File: src/rtl/lfu_finder.sv
// LFU replacement-policy unit for a 4-entry buffer pool.
// Define LFU_AGING_EN to halve all counters instead of saturating.
module lfu_finder #(
    parameter int unsigned CNT_W = 4
) (
    input  logic       clk,
    input  logic       rst_n,
    input  logic       new_buf_req,
    input  logic [1:0] ref_buf_numbr,
    output logic [1:0] buf_num_replc
);

    localparam logic [CNT_W-1:0] CntMax = '1;

    logic [CNT_W-1:0] access_time_0, access_time_1, access_time_2, access_time_3;
    logic [CNT_W-1:0] cnt   [4];
    logic [CNT_W-1:0] cnt_d [4];
    logic [CNT_W-1:0] min_val;
    logic [1:0]       n_buf_num_replc;

    always_comb begin
        cnt[0] = access_time_0;
        cnt[1] = access_time_1;
        cnt[2] = access_time_2;
        cnt[3] = access_time_3;
    end

    // Strict less-than keeps the lowest index on ties.
    always_comb begin
        n_buf_num_replc = 2'd0;
        min_val         = cnt[0];
        for (int i = 1; i < 4; i++) begin
            if (cnt[i] < min_val) begin
                min_val         = cnt[i];
                n_buf_num_replc = 2'(i);
            end
        end
    end

    always_comb begin
        for (int i = 0; i < 4; i++) begin
            cnt_d[i] = cnt[i];
        end
        if (new_buf_req) begin
            cnt_d[n_buf_num_replc] = '0;
        end else if (cnt[ref_buf_numbr] == CntMax) begin
`ifdef LFU_AGING_EN
            for (int i = 0; i < 4; i++) begin
                cnt_d[i] = cnt[i] >> 1;
            end
            cnt_d[ref_buf_numbr] = (cnt[ref_buf_numbr] >> 1) + 1'b1;
`else
            cnt_d[ref_buf_numbr] = CntMax;
`endif
        end else begin
            cnt_d[ref_buf_numbr] = cnt[ref_buf_numbr] + 1'b1;
        end
    end

    always_ff @(posedge clk) begin
        if (rst_n) begin
            access_time_0 <= '0;
            access_time_1 <= '0;
            access_time_2 <= '0;
            access_time_3 <= '0;
            buf_num_replc <= 2'd0;
        end else begin
            access_time_0 <= cnt_d[0];
            access_time_1 <= cnt_d[1];
            access_time_2 <= cnt_d[2];
            access_time_3 <= cnt_d[3];
            if (new_buf_req) begin
                buf_num_replc <= n_buf_num_replc;
            end
        end
    end

endmodule

File: config.mk
export PLATFORM = asap7
export DESIGN_NAME = lfu_finder
export DESIGN_NICKNAME = d
export VERILOG_FILES = /design/src/rtl/lfu_finder.sv
export SDC_FILE = /design/constraint.sdc
export NUM_CORES = 1
export LEC_CHECK = 0
export ABC_AREA = 1
export BUFFER_PORTS_ARGS = -buffer_cell BUFx2_ASAP7_75t_R
export CAP_MARGIN = 25
export CORE_ASPECT_RATIO = 1.1
export CORE_MARGIN = 2
export CORE_UTILIZATION = 55
export CORNER = WC
export DETAILED_ROUTE_END_ITERATION = 8
export GPL_TIMING_DRIVEN = 1
export PLACE_DENSITY = 0.82
export REMOVE_ABC_BUFFERS = 1
export SYNTH_ARGS = -nofsm -noshare
export SYNTH_HDL_FRONTEND = slang
export SYNTH_SLANG_ARGS = --single-unit
File: constraint.sdc
# times in ps, capacitances in fF
create_clock -name clk -period 1873 [get_ports clk]
set_clock_uncertainty 5 [all_clocks]
set_input_delay 93.65 -clock clk [delete_from_list [all_inputs] [get_ports clk]]
set_output_delay 93.65 -clock clk [all_outputs]
set_load 5 [all_outputs]
### Word level (Yosys, flattened, before mapping)

Cells that the tools add are included.

* logic and storage cells: 36
* bits in registers: 18
* input port bits: 5

* add/sub/neg operators: 1
* bitwise logic cells: 5
* muxes and demuxes: 15
* equal/unequal tests: 1
* reduce and logical (&&, ||, !) cells: 2
* magnitude comparators: 7

Operators by type and width (count)
* $mux 16: 2
* $mux 4: 6
* $and 16x16->16: 1
* $bwmux 16: 1
* $demux 4 s2: 2
* $not 16->16: 1
* $or 16x16->16: 1
* $lt 4x4->1: 3
* $bmux 4 s2: 1
* $ge 3x3->1 const B: 2
* $lt 3x1->1 const B: 2
* $not 2->3: 2
* $add 4x1->4 const B: 1
* $eq 4x4->1 const B: 1
* $mux 2: 2
* $logic_and 1x1->1: 2
* $mux 1: 1

### Longest topological paths before layout

Gate-level depths: netlist of run 1.

* depth after elaboration: 14
* mapped depth: 17

### Worst setup path after synthesis of run 1

Ideal clock, no wire load.

* path type: reg2reg
* from: register access_time_0[0]
* to: register buf_num_replc[1]
* path buffers: 0
* data arrival time: 640.0 ps
* cell stages (with the launch flop): 16
* required time: 1838.8 ps
* path slack: 1198.9 ps
* path through: DFFHQNx1 -> INVx1 -> NAND2x1 -> AOI21x1 -> NOR2x2 -> OAI21x1 -> AOI21x1 -> AOI21x1 -> INVx2 -> AOI21x1 -> NAND2x1 -> AND3x1 -> AOI21x1 -> INVx2 -> OAI21x1 -> OA21x2

* longest elaborated chain between the ends: 6
* elaborated cells on any way between the ends: 7
* classes of those cells: order compare (3); mux (4)

RTL lines
* from (decl): line 15 `logic [CNT_W-1:0] access_time_0, access_time_1, access_time_2, access_time_3;`
* from (signal assigned): line 68 `access_time_0 <= cnt_d[0];`
* $lt 4x4->1: line 33 `if (cnt[i] < min_val) begin`
* $mux 4 *: line 33
* $lt 4x4->1: line 33
* $mux 4: line 33
* $lt 4x4->1: line 33
* $mux 2 *: line 33
* to (signal assigned): line 73 `buf_num_replc <= n_buf_num_replc;`
* to (decl): line 10 `output logic [1:0] buf_num_replc`

Every way passes the cells marked *; elsewhere a longest branch is shown, timed or not.
A chain may end at the register's enable or synchronous reset.

### Worst setup path in the final report of run 1

* from: register access_time_1[2]
* to: register buf_num_replc[1]

* longest elaborated chain between the ends: 6
* elaborated cells on any way between the ends: 7
* classes of those cells: order compare (3); mux (4)

RTL lines
* from (decl): line 15
* from (signal assigned): line 69 `access_time_1 <= cnt_d[1];`
* $lt 4x4->1: line 33
* $mux 4 *: line 33
* $lt 4x4->1: line 33
* $mux 4: line 33
* $lt 4x4->1: line 33
* $mux 2 *: line 33

Marked as above.

==> results of run 1 <==
[cells by family (layout without fill, tap and decap cells)]
family	after synthesis	in the layout	synth area share
compound gates	128	128	0.4363
xor+xnor	7	7	0.03427
buf+inv	52	40	0.1156
flops	18	18	0.1582
simple gates	82	82	0.2557
[synthesized netlist by cell type (all sizes together)]
library cell / n
AND3: 7
NAND3: 11
OA21: 2
INV: 31
OR3: 2
XNOR2: 2
AO221: 3
DFFHQN: 18
NOR2: 29
BUF: 21
AND2: 4
OAI21: 27
NOR3: 2
AO32: 12
AO22: 3
XOR2: 5
OA211: 2
AOI21: 51
AOI211: 3
AO21: 25
NAND2: 27
[layout make-up]
type,count,area share
Multi-Input combinational cell,217,0.7228
Timing Repair Buffer,6,0.01312
Sequential cell,18,0.1574
Inverter,31,0.04941
Clock buffer,3,0.006559
Tap cell,58,0.05072
[cell usage in the layout (no fill, tap or decap), types with 7 or more instances in the layout]
cell	instances
NAND2x1	26
AND3x1	7
AO32x1	12
AOI21x1	51
NAND3x1	10
OAI21x1	27
NOR2x1	26
DFFHQNx1	18
AO21x1	25
BUFx2	9
INVx1	23
[worst max-delay path: stages (launching register included)]
cell      delay, ps
DFFHQNx1        133
INVx2            46
NAND2x1          24
OAI21x1         100
INVx4            63
NAND3x2          47
AOI21x1          27
AOI21x1          41
INVx2            25
AOI21x1          60
NAND2x1          33
AND3x1           33
AOI21x1          29
INVx2            17
OAI21x1          74
OA21x2           62
[power groups by stage]
stage / sequential (mW) / clock [mW] / combinational (mW)
5_1_grt: 0.0115 / 0.00428 / 0.0228
6_report: 0.0114 / 0.00409 / 0.0217
3_5_place_dp: 0.0118 / 0 / 0.0217
4_1_cts: 0.0114 / 0.00409 / 0.0217
2_1_floorplan: 0.0115 / 0 / 0.0191
3_3_place_gp: 0.0117 / 0 / 0.0215
[stage by stage]
stage	instances	setup WS, ps
after floorplan	266	1101
after global placement	330	1059
after detailed placement	330	1041
after CTS	333	1039
after global routing	333	999.2
final	333	1033
[layer usage]
metal  part of all wire  global-route usage
M4                0.077             0.01125
M6                    0                   0
M3                 0.53              0.1115
M7               0.0067            0.002917
M5                0.017            0.008166
M2                 0.36              0.1207
[how the worst max path moves through the flow]
stage,startpoint,end,slack [ps],cells past startpoint
2_1_floorplan,access_time_0[3],buf_num_replc[1],1101,14
3_3_place_gp,access_time_1[2],buf_num_replc[1],1059,15
3_5_place_dp,access_time_1[2],buf_num_replc[1],1041,15
4_1_cts,access_time_1[2],buf_num_replc[1],1039,15
5_1_grt,access_time_1[2],buf_num_replc[1],999,15
6_report,access_time_1[2],buf_num_replc[1],1033,15
[sequential cells by signal, indices dropped and copies added (netlist names)]
| register | cells |
|---|---|
| access_time_1 | 4 |
| access_time_2 | 4 |
| access_time_0 | 4 |
| buf_num_replc | 2 |
| access_time_3 | 4 |
==> reports/metrics.cfg, run 1 <==
[run_status]
status = complete, no violations

[worst_setup_path]
crit_path_start_kind = register
required_ps = 1920
r2r-start = access_time_1[2]
reg2reg_depth = 15
crit_path_max_fanout = 11
rr_endpoint = buf_num_replc[1]
worstSetupPathType = reg -> reg
r2r_slack_ps = 1033
worst_setup_path_end_kind = register
crit_arrival_ps = 887

[cts]
clock_path_buffers = 2
htree_levels = 1
clock-sinks = 18
cts_hold_buf = 0
clk_latency_ps = 68
clk_pin_slew_ps = 49
cts_buffers = 3
cts_resized = 0
root_buffer = BUFx2
cts_tree = done
cts_setup_buffers = 0

[detailed_routing]
vias = 2405
m3WireLength_um = 317
m4WireLength_um = 46
via_per_inst = 7.222
drc = 0
postRouteAntennaNets = 0
drt_first_pass_iters = 4
route.detailed.wl_per_inst_um = 1.784
drt-m2-wl_um = 215
finalWirelength_um = 594
drt_iter0_drc = 105

[final_layout]
fillCellCount = 291
drive_gt1_frac = 0.1309
seqCellArea_um2 = 5.249
n_antenna_cell = 0
areaGrowthSynthToFinish_pct = 0.4837
multi_input_area_um2 = 24.10
fin_area_um2 = 33.34
post-route-util = 0.5799
nets = 282

[sta]
max_freq_mhz = 1191
finalSetupViolCount = 0
fin_crit_sh = 0.4484
fin_hold_ws_ps = 93.71
worst_pin_slew_ps = 220.2
slew_headroom = 0.3119
rsz0062_at_grt = no
finalSetupTns_ps = 0
final-hold-violation-count = 0
finalCriticalPeriod_ps = 839.9
drv_slew = 0

[floorplan]
dieWidth_um = 11.41
pin_count = 7
die-area_um2 = 138.5
rows = 29
initial_utilization = 0.5771
dieHeight_um = 12.15
core-area_um2 = 57.50

[power_and_ir_drop]
p_leak_nw = 331.0
p_switching_uw = 18.54
netSwitchingFraction = 0.4990
peakVddDrop_uv = 347.7
seqPwrFrac = 0.306
power_density_nw_per_um2 = 1114
power.share.clock = 0.110
internal-power_uw = 18.29
combPwrFrac = 0.584
finalPower_uw = 37.16

[synth]
ys_seq_area_frac = 0.1582
mappedNetlistArea_um2 = 33.18
syn_area_per_cell_um2 = 0.1156
synthCells = 287
yosysWarnings = 1
yosysTopAreaCell = AOI21x1
synthTopCellsByArea = AOI21x1, DFFHQNx1, OAI21x1
synth_top_area_share = 0.1793
yosysUniqueCellTypes = 33
ys_ff_latch = 18

[placed_design]
dpl.hpwl_um = 480
io_buffers = 6
finalWeightedCongestion = 0.6044
placed_area_um2 = 33.13

[grt]
grt_usage = 0.05302
grt_start_max_net_pins = 29
globalRouteOverflowTotal = 0
grt_pass1_vias = 2213
grt_pass1_wl_mm = 1.023

[job]
drv_cap = 0

[min_path]
min_path_cells = 3
min_to = access_time_2[1]
hp-start = rst_n
worstHoldPathType = in -> reg

Note: power is estimated with default switching activity, not from simulation.
==> run 2: changes to the inputs <==
PLACE_DENSITY = 0.85   (was 0.82)
clock period = 760 ps   (was 1873 ps; I/O delays follow)
==> run 2 against run 1 <==
  * Cell count grew 5.1%
  * Power rose to 2.7 times the previous value
  * Register-to-register slack lost 1000 ps
  * Via count rose by 7.2%
  * Critical path type unchanged
  * Critical endpoint is now access_time_3[2]
==> reports/metrics.cfg, run 2 (synthesized netlist as in run 1, its figures left out) <==
[run_status]
status = complete, no violations

[final_layout]
seqCellArea_um2 = 5.278  ; +0.56%
layout_common_cells = AOI21x1, OAI21x1, NOR2x1, NAND2x1, AO21x1
final_common_cell = AOI21x1
drive_gt1_frac = 0.1884  ; +0.05745
areaGrowthSynthToFinish_pct = 4.877
fillCellCount = 295  ; +1.4%
nets = 299  ; +6.0%
multi_input_area_um2 = 24.10  ; unchanged
n_antenna_cell = 0  ; unchanged

[grt]
globalRouteOverflowTotal = 0  ; unchanged
grt_usage = 0.05588  ; +0.002861
grt_pass1_vias = 2300  ; +3.9%
grt_pass1_wl_mm = 1.075  ; +5.1%
grt_start_max_net_pins = 29  ; unchanged

[job]
drv_cap = 0  ; unchanged

[min_path]
min_path_cells = 3  ; unchanged
hp-start = new_buf_req
min_to = access_time_3[2]
worstHoldPathType = in -> reg

[sta]
slew_headroom = 0.3025  ; -0.009406
finalSetupViolCount = 0  ; unchanged
final-hold-violation-count = 0  ; unchanged
drv_slew = 0  ; unchanged
worst_pin_slew_ps = 223.2  ; +3.010 ps
max_freq_mhz = 1370  ; +15%
layout_setup_ws_ps = 29.83  ; -1003 ps
finalSetupTns_ps = 0  ; unchanged
finalCriticalPeriod_ps = 730.2  ; -109.7 ps
fin_hold_ws_ps = 34.45  ; -59.27 ps
fin_crit_sh = 0.9607  ; +0.5123

[cts]
cts_tree = done
cts_hold_buf = 0  ; unchanged
clk_latency_ps = 69  ; +2 ps
root_buffer = BUFx2
clk_pin_slew_ps = 52  ; +3 ps
htree_levels = 1  ; unchanged
cts_buffers = 3  ; unchanged
clock-sinks = 18  ; unchanged
clock_path_buffers = 2  ; unchanged

[placed_design]
finalWeightedCongestion = 0.5740  ; -5.0%
pre_cts_ws_ps = -0.1855  ; -1041 ps
dpl.hpwl_um = 507.5  ; +5.7%
io_buffers = 6  ; unchanged

[floorplan]
core-area_um2 = 57.50  ; unchanged
dieWidth_um = 11.41  ; unchanged
pin_count = 7  ; unchanged
rows = 29  ; unchanged
die-area_um2 = 138.5  ; unchanged
initial_utilization = 0.5771  ; unchanged
dieHeight_um = 12.15  ; unchanged

[worst_setup_path]
r2r_slack_ps = 30  ; -1003 ps
crit_arrival_ps = 775  ; -112 ps
reg2reg_depth = 15  ; unchanged
worst_setup_path_end_kind = register
cp_slowest_cell = DFFHQNx1
cp_slowest_stage_delay_ps = 137  ; +4 ps
crit_path_start_kind = register
r2r-start = access_time_0[1]
worstSetupPathType = reg -> reg
cp_common_cell = OAI21x1
crit_path_cell_trace = NOR2x1, OAI21x1, NAND2x2, NAND3x1, AOI21x1, NAND2x1, NAND2x1, OAI21x1, NAND2x1, AOI21x1, OAI21x1, OAI21x1, BUFx2, NAND3x1, AOI21x1
required_ps = 805  ; -1115 ps
crit_path_max_fanout = 10  ; -1
rr_endpoint = access_time_3[2]

[power_and_ir_drop]
peakVddDrop_uv = 597.7  ; +72%
combPwrFrac = 0.618  ; +0.034
netSwitchingFraction = 0.4862  ; -0.01281
p_switching_uw = 47.96  ; +160%
p_leak_nw = 358.1  ; +8.2%
power_density_nw_per_um2 = 2834  ; +150%
internal-power_uw = 50.32  ; +180%
power.share.clock = 0.103  ; -0.007
seqPwrFrac = 0.279  ; -0.027

[detailed_routing]
m4WireLength_um = 66  ; +43%
drt-m2-wl_um = 228  ; +6.0%
vias = 2578  ; +7.2%
postRouteAntennaNets = 0  ; unchanged
m3WireLength_um = 349  ; +10%
drt_iter0_drc = 92  ; -12%
via_per_inst = 7.366  ; +2.0%
route.detailed.wl_per_inst_um = 1.880  ; +5.4%
drt_first_pass_iters = 4  ; unchanged
finalWirelength_um = 658  ; +11%
drc = 0  ; unchanged

==> run 2: cell type report <==
cell class	count	share of cell area
multi-input cells	217	0.6925
flip-flops and latches	18	0.1517
repair buffers	23	0.05362
well taps	58	0.04860
inverters	31	0.04734
clock buffers	3	0.006284
==> run 2: how the worst max path moves through the flow <==
stage / from / endpoint / slack [ps]
4_1_cts: access_time_1[1] / buf_num_replc[1] / 6
3_5_place_dp: access_time_1[3] / buf_num_replc[1] / -0.2
2_1_floorplan: access_time_0[3] / buf_num_replc[1] / -12
3_3_place_gp: access_time_1[3] / buf_num_replc[1] / 15
5_1_grt: access_time_0[1] / access_time_3[3] / -5
6_report: access_time_0[1] / access_time_3[2] / 30
==> run 2: power by group through the flow <==
stage               Combinational, mW  Sequential (mW)  Clock, mW
floorplan                      0.0468           0.0284          0
global placement               0.0535           0.0284          0
detailed placement             0.0543           0.0285          0
CTS                            0.0544           0.0276     0.0103
global route                   0.0637           0.0277     0.0111
finish                         0.0609           0.0275     0.0102
==> run 2: repair_timing <==
action / CTS / global route
endpoints found under the setup margin: 1 / 18
gates resized for setup: 1 / 1
pin swaps: 0 / 1
setup buffers: 0 / 10
==> run 2: routing by layer <==
layer	GRT usage	part of all wire	up-vias
M7	0	0	-
M2	0.1282	0.35	1383
M5	0.008457	0.021	0
M1	-	-	1004
M3	0.1191	0.53	174
M4	0.01096	0.10	17
M6	0	0	0
==> run 2: critical path: cells and delay by family, from the launching register on <==
kind / cells / cell delay [ps]
AOI/OAI and AO/OA: 7 / 263
buffers and inverters: 1 / 52
DFF: 1 / 137
and+or+nand+nor: 7 / 251
==> run 2: through the flow <==
stage / cell area (µm²) / util / instances / power (mW)
2_1_floorplan: 30.98 / - / 266 / 0.07512
3_3_place_gp: 33.65 / 0.5852 / 337 / 0.08198
3_5_place_dp: 33.65 / 0.5852 / 337 / 0.08279
4_1_cts: 33.88 / 0.5892 / 340 / 0.09219
5_1_grt: 34.80 / 0.6052 / 350 / 0.1025
6_report: 34.80 / 0.6052 / 350 / 0.09864
==> run 3: changes to the inputs <==
ABC_AREA = unset   (was 1)
==> run 3 against run 2 <==
  * Power down 27%
  * Count of clock-buffer cells in the layout up 1
  * Fmax up 11%
  * Critical path type unchanged
  * Critical endpoint is now access_time_2[1]
  * Largest cell class unchanged
==> reports/metrics.cfg, run 3 <==
[detailed_routing]
drt-m2-wl_um = 196  ; -14%
m4WireLength_um = 40  ; -39%
postRouteAntennaNets = 0  ; unchanged
m3WireLength_um = 284  ; -19%
route.detailed.wl_per_inst_um = 1.900  ; +1.0%
vias = 2102  ; -18%
drt_first_pass_iters = 4  ; unchanged
drc = 0  ; unchanged
via_per_inst = 7.534  ; +2.3%
drt_iter0_drc = 61  ; -34%
finalWirelength_um = 530  ; -19%

[worst_setup_path]
crit_path_start_kind = register
path_delay_family = compound AO/OA/AOI/OAI gates
critPathLaunch = access_time_0[3]
cp_common_cell = AO221x1
reg2reg_depth = 10  ; -5
r2r-start = access_time_0[3]
path_depth = 10  ; -5
crit_arrival_ps = 699  ; -76 ps
crit_buf_inv = 1  ; unchanged
cp_slowest_cell = DFFHQNx1
worstSetupPathType = reg -> reg
rr_endpoint = access_time_2[1]
crit_path_cell_trace = INVx1, AOI22x1, OA211x2, OR3x1, AO221x2, AO21x1, AO221x1, AO221x1, OA21x2, NOR2x2
r2r_slack_ps = 105  ; +75 ps
crit_path_max_fanout = 7  ; -3
cp_slowest_stage_delay_ps = 117  ; -21 ps
worst_setup_path_end_kind = register
required_ps = 804  ; about the same

[final_layout]
n_antenna_cell = 0  ; unchanged
final_common_cell = AO21x1
areaGrowthSynthToFinish_pct = 5.516
nets = 233  ; -22%
fillCellCount = 266  ; -9.8%
drive_gt1_frac = 0.3612  ; +0.1729
layout_common_cells = AO21x1, INVx1, OA21x2, DFFHQNx1, NAND2x1

[grt]
grt_pass1_wl_um = 858  ; -20%
grt_pass1_vias = 1876  ; -18%
grt_usage = 0.05505  ; -0.0008256
globalRouteOverflowTotal = 0  ; unchanged
grt_start_max_net_pins = 23  ; -21%

[placed_design]
io_buffers = 6  ; unchanged
finalWeightedCongestion = 0.5345  ; -6.9%
pre_cts_ws_ps = 118.5  ; +118.7 ps
dpl.hpwl_um = 403.9  ; -20%

[synth]
synth_top_area_share = 0.1966  ; +0.01735
syn_area_per_cell_um2 = 0.1181  ; +2.2%
synth_common_cells = AO21x1, INVx1, DFFHQNx1, OA21x2, NAND2x1
mappedNetlistArea_um2 = 26.70  ; -20%
ys.flop_type = DFFHQNx1
yosysTopAreaCell = DFFHQNx1
yosysUniqueCellTypes = 39  ; +18%
synth_most_common_cell = AO21x1
ys_ff_latch = 18  ; unchanged
synthTopCellsByArea = DFFHQNx1, AO21x1, OA21x2
synthArstFlopShare = 0  ; unchanged
synthCells = 226  ; -21%
yosysWarnings = 1  ; unchanged
ys_seq_area_frac = 0.1966  ; +0.03844

[cts]
cts_hold_buf = 0  ; unchanged
cts_setup_buffers = 0  ; unchanged
clock_path_buffers = 2  ; unchanged
clk_latency_ps = 70  ; about the same
cts_resized = 0  ; -1
cts_tree = done
root_buffer = BUFx2
htree_levels = 1  ; unchanged
clock-sinks = 18  ; unchanged
cts_buffers = 3  ; unchanged
clk_pin_slew_ps = 55  ; +3 ps

[power_and_ir_drop]
finalPower_uw = 71.77  ; -27%
power_density_nw_per_um2 = 2548  ; -10%
p_leak_nw = 321.6  ; -10%
peakVddDrop_uv = 692.2  ; +16%

[min_path]
min_to = access_time_3[0]
min_path_cells = 2  ; -1
hp-start = rst_n
worstHoldPathType = in -> reg

[run_status]
status = complete, no violations

[sta]
max_freq_mhz = 1527  ; +11%
slew_headroom = 0.4601  ; +0.1576
fin_crit_sh = 0.8618  ; -0.09897
final-hold-violation-count = 0  ; unchanged
rsz0062_at_grt = no
drv_slew = 0  ; unchanged
finalSetupViolCount = 0  ; unchanged
worst_pin_slew_ps = 172.8  ; -50.44 ps
layout_setup_ws_ps = 105.0  ; +75.22 ps
finalSetupTns_ps = 0  ; unchanged
finalCriticalPeriod_ps = 655.0  ; -75.22 ps

[floorplan]
dieHeight_um = 11.31  ; -6.9%
initial_utilization = 0.5772  ; about the same
pin_count = 7  ; unchanged
core-area_um2 = 46.25  ; -20%
rows = 26  ; -10%
die-area_um2 = 120.3  ; -13%
dieWidth_um = 10.64  ; -6.7%

[job]
drv_cap = 0  ; unchanged

==> run 3: cell count changes in the layout (fill, tap and decap cells not counted), moves of 10 or more <==
| cell | before | now |
|---|---|---|
| AOI21x1 | 51 | 12 |
| OAI21x1 | 27 | 3 |
| OA21x2 | 2 | 18 |
| NOR2x1 | 26 | 13 |
| AO32x1 | 12 | 0 |
| BUFx2 | 21 | 10 |
| NAND2x1 | 26 | 16 |
| NAND3x1 | 10 | 0 |
==> run 3: cells by family after synthesis <==
family / after synthesis / synth area share
AO/OA/AOI/OAI: 99 / 0.4462
AND/OR/NAND/NOR: 70 / 0.2567
buffers and inverters: 34 / 0.07373
flip-flops: 18 / 0.1966
adder cells (fa/ha/maj): 3 / 0.01475
XOR/XNOR: 2 / 0.01202
==> run 3: worst max path at each step <==
stage | endpoint | slack [ps]
finish | access_time_2[1] | 105
global route | access_time_2[2] | 88
CTS | access_time_2[1] | 109
detailed placement | access_time_2[1] | 118
global placement | access_time_2[3] | 125
floorplan | access_time_2[2] | 154
==> run 3: power by group <==
part,total [mW],internal [mW],switching [mW]
clock network,0.0127,0.00504,0.00770
logic,0.0328,0.0151,0.0174
registers,0.0262,0.0242,0.00199
total,0.0718,0.0443,0.0271
==> run 3: worst register-to-register path: stages (launching register included) <==
cell and delay, ps:
DFFHQNx1 117, INVx1 43, AOI22x1 30, OA211x2 76, OR3x1 56, AO221x2 68
AO21x1 61, AO221x1 53, AO221x1 62, OA21x2 50, NOR2x2 14
==> run 3: metal layers <==
layer  track usage  part of all wire  vias up
M6               0                 0        0
M5         0.01394             0.017        0
M1               -                 -      828
M7               0                 0        -
M2          0.1187              0.37     1159
M4         0.01182             0.075        7
M3          0.1192              0.54      108
==> run 3: final cells by class <==
class | count | area, µm² | share of cell area
Multi-Input combinational cell | 174 | 19.48 | 0.6915
Sequential cell | 18 | 5.249 | 0.1863
Tap cell | 52 | 1.516 | 0.05383
Inverter | 24 | 1.079 | 0.03830
Timing Repair Buffer | 7 | 0.5103 | 0.01812
Clock buffer | 4 | 0.3353 | 0.01190
==> run 3: through the flow <==
step                  util  instance area, µm²  instances  hold slack, ps
floorplan                -               25.81        216           26.00
global placement    0.6018               27.83        275           95.36
detailed placement  0.6018               27.83        275           96.49
CTS                 0.6091               28.17        279           32.08
global route        0.6091               28.17        279           32.60
finish              0.6091               28.17        279           33.84
